--- src/rtl/multicycle_ctrl.sv ---
// Multi-cycle MIPS control FSM: sequences fetch/decode/execute/memory/writeback over a
// shared memory port with a ready handshake, counts retired instructions, halts on null/illegal.
module multicycle_ctrl #(
    parameter int CNT_W  = 32,
    parameter int RA_REG = 31
) (
    input  logic             clk,
    input  logic             resetN,
    input  logic [31:0]      instruction,
    input  logic             zero,
    input  logic             memReady,
    output logic             pcEn,
    output logic             iorD,
    output logic             memRead,
    output logic             memWrite,
    output logic             irWrite,
    output logic [1:0]       regDst,
    output logic [1:0]       memToReg,
    output logic             regWrite,
    output logic             aluSrcA,
    output logic [1:0]       aluSrcB,
    output logic             extSel,
    output logic [2:0]       aluOp,
    output logic [1:0]       pcSource,
    output logic [3:0]       state,
    output logic [CNT_W-1:0] instCount,
    output logic             halted,
    output logic             illegal
);

    typedef enum logic [3:0] {
        S_RESET  = 4'd0,  S_FETCH = 4'd1,  S_DECODE = 4'd2,  S_MEMADR = 4'd3,
        S_MEMRD  = 4'd4,  S_MEMWB = 4'd5,  S_MEMWR  = 4'd6,  S_EXEC   = 4'd7,
        S_RWB    = 4'd8,  S_BRANCH = 4'd9, S_JUMP   = 4'd10, S_JR     = 4'd11,
        S_IEXEC  = 4'd12, S_IWB   = 4'd13, S_HALT   = 4'd15
    } state_t;

    localparam logic [5:0] OP_SPECIAL = 6'h00, OP_J   = 6'h02, OP_JAL  = 6'h03;
    localparam logic [5:0] OP_BEQ     = 6'h04, OP_BNE = 6'h05, OP_ADDI = 6'h08;
    localparam logic [5:0] OP_ORI     = 6'h0D, OP_LW  = 6'h23, OP_SW   = 6'h2B;
    localparam logic [5:0] FN_JR  = 6'h08, FN_ADD = 6'h20, FN_SUB = 6'h22;
    localparam logic [5:0] FN_AND = 6'h24, FN_OR  = 6'h25, FN_SLT = 6'h2A;

    // The datapath hard-wires regDst=2 to $31; a different link register is not supported.
    if (RA_REG != 31) begin : g_ra_check
        $error("multicycle_ctrl: RA_REG must be 31");
    end

    state_t           state_r, next_state_s;
    logic [CNT_W-1:0] inst_count_r;
    logic             illegal_r;
    logic             retire_s, set_illegal_s;
    logic [5:0]       opcode_s, funct_s;

    assign opcode_s = instruction[31:26];
    assign funct_s  = instruction[5:0];

    // Next-state, retire/illegal strobes and control outputs decoded from the current state.
    always_comb begin
        next_state_s  = state_r;
        retire_s      = 1'b0;
        set_illegal_s = 1'b0;
        pcEn = 1'b0;  iorD = 1'b0;  memRead = 1'b0;  memWrite = 1'b0;  irWrite = 1'b0;
        regDst = 2'd0;  memToReg = 2'd0;  regWrite = 1'b0;  aluSrcA = 1'b0;
        aluSrcB = 2'd0;  extSel = 1'b0;  aluOp = 3'b000;  pcSource = 2'd0;
        case (state_r)
            S_RESET: next_state_s = S_FETCH;
            S_FETCH: begin
                memRead = 1'b1;  aluSrcB = 2'd1;  aluOp = 3'b010;
                irWrite = memReady;  pcEn = memReady;
                if (memReady) next_state_s = S_DECODE;
                else          next_state_s = S_FETCH;
            end
            S_DECODE: begin
                aluSrcB = 2'd3;  aluOp = 3'b010;
                if (instruction == 32'h0000_0000) begin
                    next_state_s = S_HALT;
                end else begin
                    case (opcode_s)
                        OP_LW, OP_SW:   next_state_s = S_MEMADR;
                        OP_BEQ, OP_BNE: next_state_s = S_BRANCH;
                        OP_J, OP_JAL:   next_state_s = S_JUMP;
                        OP_ADDI, OP_ORI: next_state_s = S_IEXEC;
                        OP_SPECIAL: begin
                            case (funct_s)
                                FN_ADD, FN_SUB, FN_AND, FN_OR, FN_SLT: next_state_s = S_EXEC;
                                FN_JR:   next_state_s = S_JR;
                                default: begin
                                    next_state_s  = S_HALT;
                                    set_illegal_s = 1'b1;
                                end
                            endcase
                        end
                        default: begin
                            next_state_s  = S_HALT;
                            set_illegal_s = 1'b1;
                        end
                    endcase
                end
            end
            S_MEMADR: begin
                aluSrcA = 1'b1;  aluSrcB = 2'd2;  aluOp = 3'b010;
                if (opcode_s == OP_LW) next_state_s = S_MEMRD;
                else                   next_state_s = S_MEMWR;
            end
            S_MEMRD: begin
                iorD = 1'b1;  memRead = 1'b1;
                if (memReady) next_state_s = S_MEMWB;
                else          next_state_s = S_MEMRD;
            end
            S_MEMWB: begin
                memToReg = 2'd1;  regWrite = 1'b1;
                retire_s = 1'b1;  next_state_s = S_FETCH;
            end
            S_MEMWR: begin
                iorD = 1'b1;  memWrite = 1'b1;
                if (memReady) begin
                    retire_s = 1'b1;  next_state_s = S_FETCH;
                end else begin
                    next_state_s = S_MEMWR;
                end
            end
            S_EXEC: begin
                aluSrcA = 1'b1;  next_state_s = S_RWB;
                case (funct_s)
                    FN_SUB:  aluOp = 3'b110;
                    FN_AND:  aluOp = 3'b000;
                    FN_OR:   aluOp = 3'b001;
                    FN_SLT:  aluOp = 3'b111;
                    default: aluOp = 3'b010;
                endcase
            end
            S_RWB: begin
                regDst = 2'd1;  regWrite = 1'b1;
                retire_s = 1'b1;  next_state_s = S_FETCH;
            end
            S_BRANCH: begin
                aluSrcA = 1'b1;  aluOp = 3'b110;  pcSource = 2'd1;
                if (opcode_s == OP_BNE) pcEn = ~zero;
                else                    pcEn = zero;
                retire_s = 1'b1;  next_state_s = S_FETCH;
            end
            S_JUMP: begin
                pcSource = 2'd2;  pcEn = 1'b1;
                if (opcode_s == OP_JAL) begin
                    regDst = 2'd2;  memToReg = 2'd2;  regWrite = 1'b1;
                end else begin
                    regWrite = 1'b0;
                end
                retire_s = 1'b1;  next_state_s = S_FETCH;
            end
            S_JR: begin
                pcSource = 2'd3;  pcEn = 1'b1;
                retire_s = 1'b1;  next_state_s = S_FETCH;
            end
            S_IEXEC: begin
                aluSrcA = 1'b1;  aluSrcB = 2'd2;  next_state_s = S_IWB;
                if (opcode_s == OP_ORI) begin
                    extSel = 1'b1;  aluOp = 3'b001;
                end else begin
                    extSel = 1'b0;  aluOp = 3'b010;
                end
            end
            S_IWB: begin
                regWrite = 1'b1;
                retire_s = 1'b1;  next_state_s = S_FETCH;
            end
            S_HALT:  next_state_s = S_HALT;
            // Unused encoding 14 parks in HALT rather than running off.
            default: next_state_s = S_HALT;
        endcase
    end

    // State register, retired-instruction counter and sticky illegal flag.
    always_ff @(posedge clk or negedge resetN) begin
        if (!resetN) begin
            state_r      <= S_RESET;
            inst_count_r <= {CNT_W{1'b0}};
            illegal_r    <= 1'b0;
        end else begin
            state_r <= next_state_s;
            if (retire_s) inst_count_r <= inst_count_r + CNT_W'(1);
            if (set_illegal_s) illegal_r <= 1'b1;
        end
    end

    assign state     = state_r;
    assign instCount = inst_count_r;
    assign illegal   = illegal_r;
    assign halted    = (state_r == S_HALT);

endmodule

--- config.mk ---
export PLATFORM = ihp-sg13g2
export DESIGN_NAME = multicycle_ctrl
export DESIGN_NICKNAME = d
export VERILOG_FILES = /design/src/rtl/multicycle_ctrl.sv
export SDC_FILE = /design/constraint.sdc
export NUM_CORES = 1
export LEC_CHECK = 0
export ABC_AREA = 1
export BUFFER_PORTS_ARGS = -buffer_cell sg13g2_buf_2
export CORE_ASPECT_RATIO = 0.7
export CORE_UTILIZATION = 50
export DETAILED_ROUTE_END_ITERATION = 16
export GPL_TIMING_DRIVEN = 0
export PLACE_DENSITY = 0.86
export SLEW_MARGIN = 25
export SYNTH_ARGS = -nofsm -noshare
export SYNTH_HDL_FRONTEND = slang
export SYNTH_SLANG_ARGS = --single-unit
--- constraint.sdc ---
create_clock -name clk -period 2.21 [get_ports clk]
set_clock_uncertainty 0.15 [all_clocks]
set_input_delay 0 -clock clk [delete_from_list [all_inputs] [get_ports clk]]
set_output_delay 0 -clock clk [all_outputs]
set_load 0.03 [all_outputs]
==> results of run 1 <==
## registers in the layout, summed over array words and instances, names as in the netlist
register   flops
instCount     32
state          4
illegal        1
## area by class of cell
| type | instances | share of cell area [%] |
|---|---|---|
| sequential | 37 | 36.5 |
| multi-input combinational | 181 | 35.2 |
| timing repair buffer | 111 | 20.4 |
| inverter | 42 | 4.82 |
| clock buffer | 9 | 2.63 |
| clock inverter | 3 | 0.329 |
| buffer | 1 | 0.146 |
## layer usage
metal | track usage (%) | vias up | share of wire, %
Metal5 | 0 | - | 0.23
Metal4 | 0.397 | 2 | 2.8
Metal3 | 12.7 | 49 | 41
Metal2 | 22.1 | 930 | 56
Metal1 | - | 1136 | -
## power breakdown
part	internal [W]	switching, W	total [W]
sequential	0.00103	0.0000715	0.00110
clock	0.000153	0.000148	0.000301
combinational	0.000265	0.000484	0.000749
## cell usage after synthesis, drive strengths merged
cell type	n
nor2b	14
a221oi	2
a21oi	19
and3	1
nand3	15
a22oi	1
nand4	10
o21ai	6
a21o	2
inv	42
nor3	14
xor2	7
nand2	26
xnor2	10
nand2b	3
nor4	7
buf	1
or4	1
nor2	39
nand3b	4
dfrbpq	37
## layout by cell type, fill, tap and decap left out, types with 3 or more instances in the layout
| master | count |
|---|---|
| nand2b_1 | 3 |
| buf_2 | 94 |
| xor2_1 | 7 |
| nor2b_1 | 14 |
| dfrbpq_1 | 37 |
| a21oi_1 | 19 |
| o21ai_1 | 6 |
| nand2_1 | 24 |
| xnor2_1 | 10 |
| nor2_1 | 37 |
| nand3b_1 | 4 |
| buf_1 | 14 |
| nand3_1 | 15 |
| nor4_1 | 6 |
| inv_1 | 43 |
| dlygate4sd3_1 | 4 |
| nor3_2 | 4 |
| buf_4 | 9 |
| nor3_1 | 10 |
| nand4_1 | 10 |
## metrics by stage
step	util [%]	TNS [ns]	total power, W	hold WS, ns	instance area (um^2)
after global placement	65.8	0	0.00182	0.0727	4640
after global routing	70.4	0	0.00226	0.0171	4960
final	70.4	0	0.00215	0.00191	4960
after floorplan	-	0	0.00156	-0.0530	3800
after CTS	69.8	0	0.00215	0.000204	4930
after detailed placement	66.5	-0.165	0.00184	0.0820	4690
## how the worst max path moves through the flow
stage | end | slack [ns] | from
after floorplan | instCount[23]$_DFFE_PN0P_ | 0.15 | state[2]$_DFF_PN0_
after global placement | instCount[23]$_DFFE_PN0P_ | 0.1 | state[0]$_DFF_PN0_
after detailed placement | instCount[23]$_DFFE_PN0P_ | -0.07 | state[0]$_DFF_PN0_
after CTS | instCount[23]$_DFFE_PN0P_ | 0.13 | state[0]$_DFF_PN0_
after global routing | instCount[30]$_DFFE_PN0P_ | 0.05 | state[0]$_DFF_PN0_
final | instCount[30]$_DFFE_PN0P_ | 0.19 | state[0]$_DFF_PN0_
## repair_timing
| action | in CTS | in global routing |
|---|---|---|
| endpoints found under the hold margin | 10 | 0 |
| setup buffers | 3 | 5 |
| hold buffers | 4 | 0 |
| setup endpoints to repair | 3 | 5 |
| gates resized for setup | 0 | 1 |
| pin swaps | 0 | 3 |
## tightest hold or removal path, delay by kind of cell
| kind | cells | cell delay (ns) |
|---|---|---|
| buf+inv | 1 | 0.05 |
| simple gates | 3 | 0.10 |
| compound gates | 2 | 0.16 |
## logic make-up after synthesis
group / Yosys count / synth area share, %
XOR/XNOR: 17 / 6.49
buffers and inverters: 43 / 6.49
AND/OR/NAND/NOR: 134 / 31.7
flip-flops: 37 / 47.6
AO/OA/AOI/OAI: 30 / 7.68
==> impl_metrics.toml, run 1 <==
[cts]
cts.reportedPaths.clkPinSlew_ns = 0.04
cts_sinks = 37
cts_tree = "done"
root_buffer = "buf_4"
clockBufferDepth = 2
htree_levels = 3
clk_latency_ns = 0.22
numCtsBuffers = 9

[hold_path]
min_path_type = "in -> reg"
hold_depth = 6
holdPathEnd = "illegal$_DFFE_PN0P_"
min-delay-start = "instruction[21]"

[power_and_ir_drop]
power_density_nw_per_um2 = 433
power_leakage_nw = 157
ir_worst_vdd_mv = 3.56

[global_routing]
grt_max_degree = 9
grtUsageTotal_pct = 8.41
grt_pass1_wl_um = 14000
grt_overflow = 0
antenna_found_initial = 0
grt_pass1_vias = 2167

[placement]
dp_hpwl_um = 7370
place_inst = 360
io_buffers = 92
dp_slack_ns = -0.0674
globalplace.congestion = 0.507

[logic_synthesis]
netlist.area_leader.share_pct = 47.6
synth_area_leaders = "dfrbpq_1 48%, nor2_1 7.1%, inv_1 5.7%"
yosysTopAreaCell = "dfrbpq_1"
yosysSeqAreaShare_pct = 47.6
ys_ff_latch = 37
yosys.cell_types.count = 26
yosys_warnings = 1
synth_fp_nets = 297
syn_area_per_cell_um2 = 14.6
syn-cell-area_um2 = 3800
syn_inst = 261

[floorplanning]
die_w_um = 139
core_region_area_um2 = 7050
die_y_um = 108
start_util_pct = 53.9
std_cell_rows = 18
taps = 0
io_pins = 93
die_area_um2 = 15000

[layout]
final_cell_count_no_fill = 384
area_growth_pct = 30.5
diodes = 0
layout-drive-gt1-share_pct = 29.7
multi_input_area_um2 = 1750
nets = 419
nFillCells = 364
register_area_um2 = 1810

[worst_setup_path]
rr_startpoint = "state[0]$_DFF_PN0_"
cp_slowest_cell = "nor4_2"
crit_cells = 14
timing_worst_setup_path_type = "reg -> reg"
cp.buffers_inverters = 4
cp-start-kind = "register"
cp.arrival_ns = 1.97
crit_fanout = 8
reg2reg_slack_ns = 0.19
required_ns = 2.16
timing.rr.end = "instCount[30]$_DFFE_PN0P_"
path_cells = "buf_2 > nand2_2 > nor2_2 > nor2_1 > nand2_2 > nand4_1 > buf_2 > buf_1 > nor3_2 > nand3_1 > nor4_2 > buf_1 > a21oi_1 > nor2b_1"
reg2reg_depth = 14
slowest_delay_ns = 0.25
crit_family = "simple AND/OR/NAND/NOR gates"
endpoint_kind = "register"

[sta]
post-route-period-util_pct = 91.3
max_clock_freq_ghz = 0.496
drv_fanout = 0
hold_viol_final = 0
fin_crit_ns = 2.02
worstMarginPinSlew_ns = 0.366
final.setup.worst_slack_ns = 0.192
finalSetupViolations = 0
rsz0062_at_grt = "false"
slew_viol_final = 0
slew_headroom_pct = 85.4

[detailed_routing]
firstDrtPassIters = 4
metal4_length_um = 249
wl_metal3_um = 3670
drt_iter0_markers = 94
routed_wl_um = 9040
postRouteAntennaNets = 0
wl_metal2_um = 5100
wl_per_cell_um = 23.5
remaining_drc_errors = 0
avgViaCountPerCell = 5.51
vias = 2117

[status]
status = "finished, final reports clean"

[run]
drv_cap = 0
(Power assumes the default switching activity.)
==> run 2, diff against run 1 <==
- RECOVER_POWER: default -> 25
==> impl_metrics.toml, run 2 (synthesis gave the netlist of run 1 again) <==
[status]
status = "finished, final reports clean"

[sta]
max_clock_freq_ghz = 0.496
slew_viol_final = 0
drv_fanout = 0
finalSetupViolations = 0
post-route-period-util_pct = 91.3
fin_crit_ns = 2.02
rsz0062_at_grt = "false"
slew_headroom_pct = 85.5
hold_viol_final = 0
worstMarginPinSlew_ns = 0.363

[worst_setup_path]
cp.arrival_ns = 1.97
cp-start-kind = "register"
crit_fanout = 8
required_ns = 2.16
timing_worst_setup_path_type = "reg -> reg"
endpoint_kind = "register"

[layout]
diodes = 0
final_common_cell = "buf_2"
largest_reg_flops = 32
register_area_um2 = 1810
final_cell_count_no_fill = 384
mostFrequentLayoutCells = "70 x buf_2, 43 x inv_1, 38 x buf_1"
area_growth_pct = 29.3
layout-drive-gt1-share_pct = 23.4
design_area_um2 = 4920
nFillCells = 379
postLayoutCoreUtil_pct = 69.8
nets = 419
multi_input_area_um2 = 1750

[global_routing]
grt_overflow = 0
grtUsageTotal_pct = 8.41
grt_util_metal3_pct = 12.7
grt_util_metal2_pct = 22.1
grt_pass1_vias = 2167
busiest_layer = "Metal2"
antenna_found_initial = 0
grt_pass1_wl_um = 14000
use_metal4_pct = 0.397
grt_max_degree = 9

[floorplanning]
die_area_um2 = 15000
die_y_um = 108
taps = 0
core_region_area_um2 = 7050
std_cell_rows = 18
start_util_pct = 53.9
die_w_um = 139
io_pins = 93

[placement]
place_inst = 360
io_buffers = 92
dpl_cell_area_um2 = 4690
globalplace.congestion = 0.507
dp_hpwl_um = 7370

[cts]
htree_levels = 3
cts_sinks = 37
clk_latency_ns = 0.22
cts_tree = "done"
cts.reportedPaths.clkPinSlew_ns = 0.04
numCtsBuffers = 9
root_buffer = "buf_4"
clockBufferDepth = 2

[detailed_routing]
metal4_length_um = 291
routed_wl_um = 9040
drt_iter0_markers = 102
remaining_drc_errors = 0
wl_metal3_um = 3670
avgViaCountPerCell = 5.55
vias = 2133
wl_per_cell_um = 23.5
postRouteAntennaNets = 0
firstDrtPassIters = 4
wl_metal2_um = 5060

[power_and_ir_drop]
power_leakage_nw = 156
power_density_nw_per_um2 = 435
ir_worst_vdd_mv = 3.87

[hold_path]
min_path_type = "in -> reg"

[run]
drv_cap = 0
run 2: cell count changes in the layout (fill, tap and decap cells not counted):
cell / before / now
buf_1: 14 / 38
buf_2: 94 / 70
run 2: power breakdown:
group          switching (W)  total [W]  internal [W]
Sequential         0.0000705    0.00110       0.00103
Clock               0.000149   0.000302      0.000153
Combinational       0.000485   0.000741      0.000257
Total               0.000704    0.00214       0.00144
run 2: per-layer routing:
metal	part of all wire (%)	vias to the layer above
Metal3	41	56
Metal5	0.22	-
Metal4	3.2	2
Metal1	-	1132
Metal2	56	943
run 2: worst max-delay path: stages (launching register included):
cell and delay (ns):
dfrbpq_1 0.19, buf_2 0.13, nand2_2 0.11, nor2_2 0.07, nor2_1 0.05, nand2_2 0.08, nand4_1 0.10, buf_2 0.11
buf_1 0.09, nor3_2 0.12, nand3_1 0.21, nor4_2 0.25, buf_1 0.14, a21oi_1 0.06, nor2b_1 0.05
run 2: layout make-up:
class | instances | area share (%)
clock buffer | 9 | 2.65
sequential | 37 | 36.8
clock inverter | 3 | 0.332
multi-input combinational | 181 | 35.5
buffer | 1 | 0.147
timing repair buffer | 111 | 19.7
inverter | 42 | 4.87
run 2: final timing paths:
kind | from | to | slack (ns) | depth (start not counted)
max | state[0]$_DFF_PN0_ | instCount[30]$_DFFE_PN0P_ | 0.19 | 14
min | instruction[21] | illegal$_DFFE_PN0P_ | 0.003 | 6
max reg2reg | state[0]$_DFF_PN0_ | instCount[30]$_DFFE_PN0P_ | 0.19 | 14
min reg2reg | illegal$_DFFE_PN0P_ | illegal$_DFFE_PN0P_ | 0.14 | 1
max in group asynchronous | resetN | instCount[2]$_DFFE_PN0P_ | 1.16 | 4
min in group asynchronous | resetN | instCount[11]$_DFFE_PN0P_ | 0.41 | 3
run 2: timing repair:
item / CTS / global route
hold buffers: 4 / 0
pin swaps: 0 / 3
setup endpoints to repair: 3 / 5
gates resized for setup: 0 / 1
gates cloned: 0 / 0
setup buffers: 3 / 5
hold endpoints to repair: 10 / 0
run 2: stage by stage:
step           setup TNS (ns)  setup WS, ns  hold WS [ns]  power, W
2_1_floorplan               0         0.154       -0.0530   0.00156
3_3_place_gp                0        0.0991        0.0727   0.00182
3_5_place_dp           -0.165       -0.0674        0.0820   0.00184
4_1_cts                     0         0.128      0.000204   0.00215
5_1_grt                     0        0.0462        0.0171   0.00225
6_report                    0         0.192       0.00287   0.00214
==> run 3, diff against run 2 <==
- BUFFER_PORTS_ARGS: -buffer_cell sg13g2_buf_2 -> default
- DONT_BUFFER_PORTS: default -> 1
- PLACE_DENSITY: 0.86 -> 0.71
==> impl_metrics.toml, run 3 (synthesis gave the netlist of run 1 again) <==
[global_routing]
use_metal4_pct = 0
grt_pass1_vias = 1865
grt_util_metal2_pct = 16.8
grt_util_metal3_pct = 12.9
antenna_found_initial = 0
grt_overflow = 0
grt_pass1_wl_um = 12100
grtUsageTotal_pct = 7.31
busiest_layer = "Metal2"
grt_max_degree = 38

[power_and_ir_drop]
power_switching_w = 0.000669
power.internal_w = 0.00137
clockPowerShare_pct = 15.1
comb_power_share_pct = 25.6
ir_worst_vdd_mv = 5.79
power_density_nw_per_um2 = 472
power_frac_seq_pct = 59.3
p_sw_share_pct = 32.8
power_leakage_nw = 187

[worst_setup_path]
reg2reg_depth = 11
crit_fanout = 6
rr_startpoint = "state[2]$_DFF_PN0_"
cp.buffers_inverters = 2
path_cells = "inv_4 > nor3_2 > nand3_1 > nand2_2 > nand4_1 > buf_4 > nor3_2 > nand4_1 > nor3_2 > nand3_1 > xnor2_1"
crit_family = "simple AND/OR/NAND/NOR gates"
timing_worst_setup_path_type = "reg -> reg"
crit_cells = 11
reg2reg_slack_ns = 0.12
cp_slowest_cell = "dfrbpq_2"
required_ns = 2.17
cp.arrival_ns = 2.05
cp_common_cell = "nor3_2"
endpoint_kind = "register"
cp-start-kind = "register"
timing.rr.end = "instCount[23]$_DFFE_PN0P_"
slowest_delay_ns = 0.28

[cts]
root_buffer = "buf_4"
numCtsBuffers = 9
htree_levels = 3
cts_tree = "done"
clockBufferDepth = 2
cts.reportedPaths.clkPinSlew_ns = 0.04
cts_sinks = 37
clk_latency_ns = 0.22

[detailed_routing]
remaining_drc_errors = 0
postRouteAntennaNets = 0
vias = 1834
avgViaCountPerCell = 6.01
firstDrtPassIters = 6
drt_iter0_markers = 67
wl_per_cell_um = 27.1
routed_wl_um = 8270

[sta]
worstMarginPinSlew_ns = 0.514
finalSetupViolations = 0
drv_fanout = 0
hold_viol_final = 0
max_clock_freq_ghz = 0.478
post-route-period-util_pct = 94.7
fin_crit_ns = 2.09
slew_headroom_pct = 79.5
slew_viol_final = 0

[floorplanning]
taps = 0
std_cell_rows = 18
io_pins = 93
core_region_area_um2 = 7050
die_w_um = 139
die_area_um2 = 15000
start_util_pct = 53.9
die_y_um = 108

[placement]
dpl_cell_area_um2 = 3800
dp_hpwl_um = 6160
globalplace.congestion = 0.648
io_buffers = 0

[hold_path]
min_path_type = "in -> reg"
hold_depth = 5
min-delay-start = "instruction[4]"
holdPathEnd = "illegal$_DFFE_PN0P_"

[layout]
layout-drive-gt1-share_pct = 8.20
area_growth_pct = 13.7
nFillCells = 395
nets = 340
diodes = 0
largest_reg_flops = 32
design_area_um2 = 4330
mostFrequentLayoutCells = "43 x inv_1, 37 x nor2_1, 34 x dfrbpq_1"
final_common_cell = "inv_1"
postLayoutCoreUtil_pct = 61.3

[status]
status = "finished, final reports clean"

[run]
drv_cap = 0
## run 3: cell types whose count changed in the layout (fill, tap and decap cells not counted), sizes merged
| cell | change |
|---|---|
| dlygate4sd3 | +10 |
| buf | -89 |
## run 3: final cells by class
class                      instances  area [um^2]  share of cell area, %
buffer                             1         7.26                  0.168
clock buffer                       9          131                   3.02
clock inverter                     3         16.3                  0.378
inverter                          42          240                   5.54
multi-input combinational        181         1750                   40.4
sequential                        37         1820                   42.0
timing repair buffer              32          368                   8.52
## run 3: worst register-to-register path, stage delays in order, from the launching register on
cell and delay (ns):
dfrbpq_2 0.28, inv_4 0.06, nor3_2 0.25, nand3_1 0.15
nand2_2 0.09, nand4_1 0.11, buf_4 0.12, nor3_2 0.15
nand4_1 0.19, nor3_2 0.21, nand3_1 0.12, xnor2_1 0.11
## run 3: power groups by stage
| stage | sequential [W] | clock, W | combinational [W] |
|---|---|---|---|
| final | 0.00121 | 0.000308 | 0.000522 |
| after global routing | 0.00122 | 0.000344 | 0.000575 |
| after CTS | 0.00121 | 0.000312 | 0.000520 |
| after detailed placement | 0.00122 | 0 | 0.000454 |
| after global placement | 0.00122 | 0 | 0.000446 |
| after floorplan | 0.00119 | 0 | 0.000377 |
## run 3: repair_timing
action / CTS / global route
setup buffers: 5 / 7
endpoints found under the setup margin: 9 / 10
endpoints found under the hold margin: 48 / 0
resized for setup: 0 / 3
pin swaps: 1 / 5
hold buffers: 14 / 0
gates cloned: 0 / 0
## run 3: how the worst max path moves through the flow
stage	start	to
2_1_floorplan	state[2]$_DFF_PN0_	instCount[23]$_DFFE_PN0P_
3_3_place_gp	state[2]$_DFF_PN0_	instCount[23]$_DFFE_PN0P_
4_1_cts	state[2]$_DFF_PN0_	instCount[30]$_DFFE_PN0P_
6_report	state[2]$_DFF_PN0_	instCount[23]$_DFFE_PN0P_
3_5_place_dp	state[2]$_DFF_PN0_	instCount[23]$_DFFE_PN0P_
5_1_grt	state[2]$_DFF_PN0_	instCount[23]$_DFFE_PN0P_
## run 3: through the flow
step	setup WS [ns]	hold WS, ns	power [W]	setup TNS (ns)	std cells
finish	0.117	0.00225	0.00204	0	305
floorplan	0.154	-0.0530	0.00156	0	261
CTS	0.000782	0.00166	0.00204	0	292
detailed placement	-0.249	-0.0376	0.00167	-1.30	261
global route	-0.0325	0.0168	0.00214	-0.0606	305
global placement	-0.184	-0.0395	0.00167	-0.776	261
## run 3: routing by layer
| layer | share of wire [%] | wire length (um) |
|---|---|---|
| Metal5 | 0.16 | 13 |
| Metal4 | 2.6 | 213 |
| Metal3 | 48 | 4010 |
| Metal2 | 49 | 4040 |
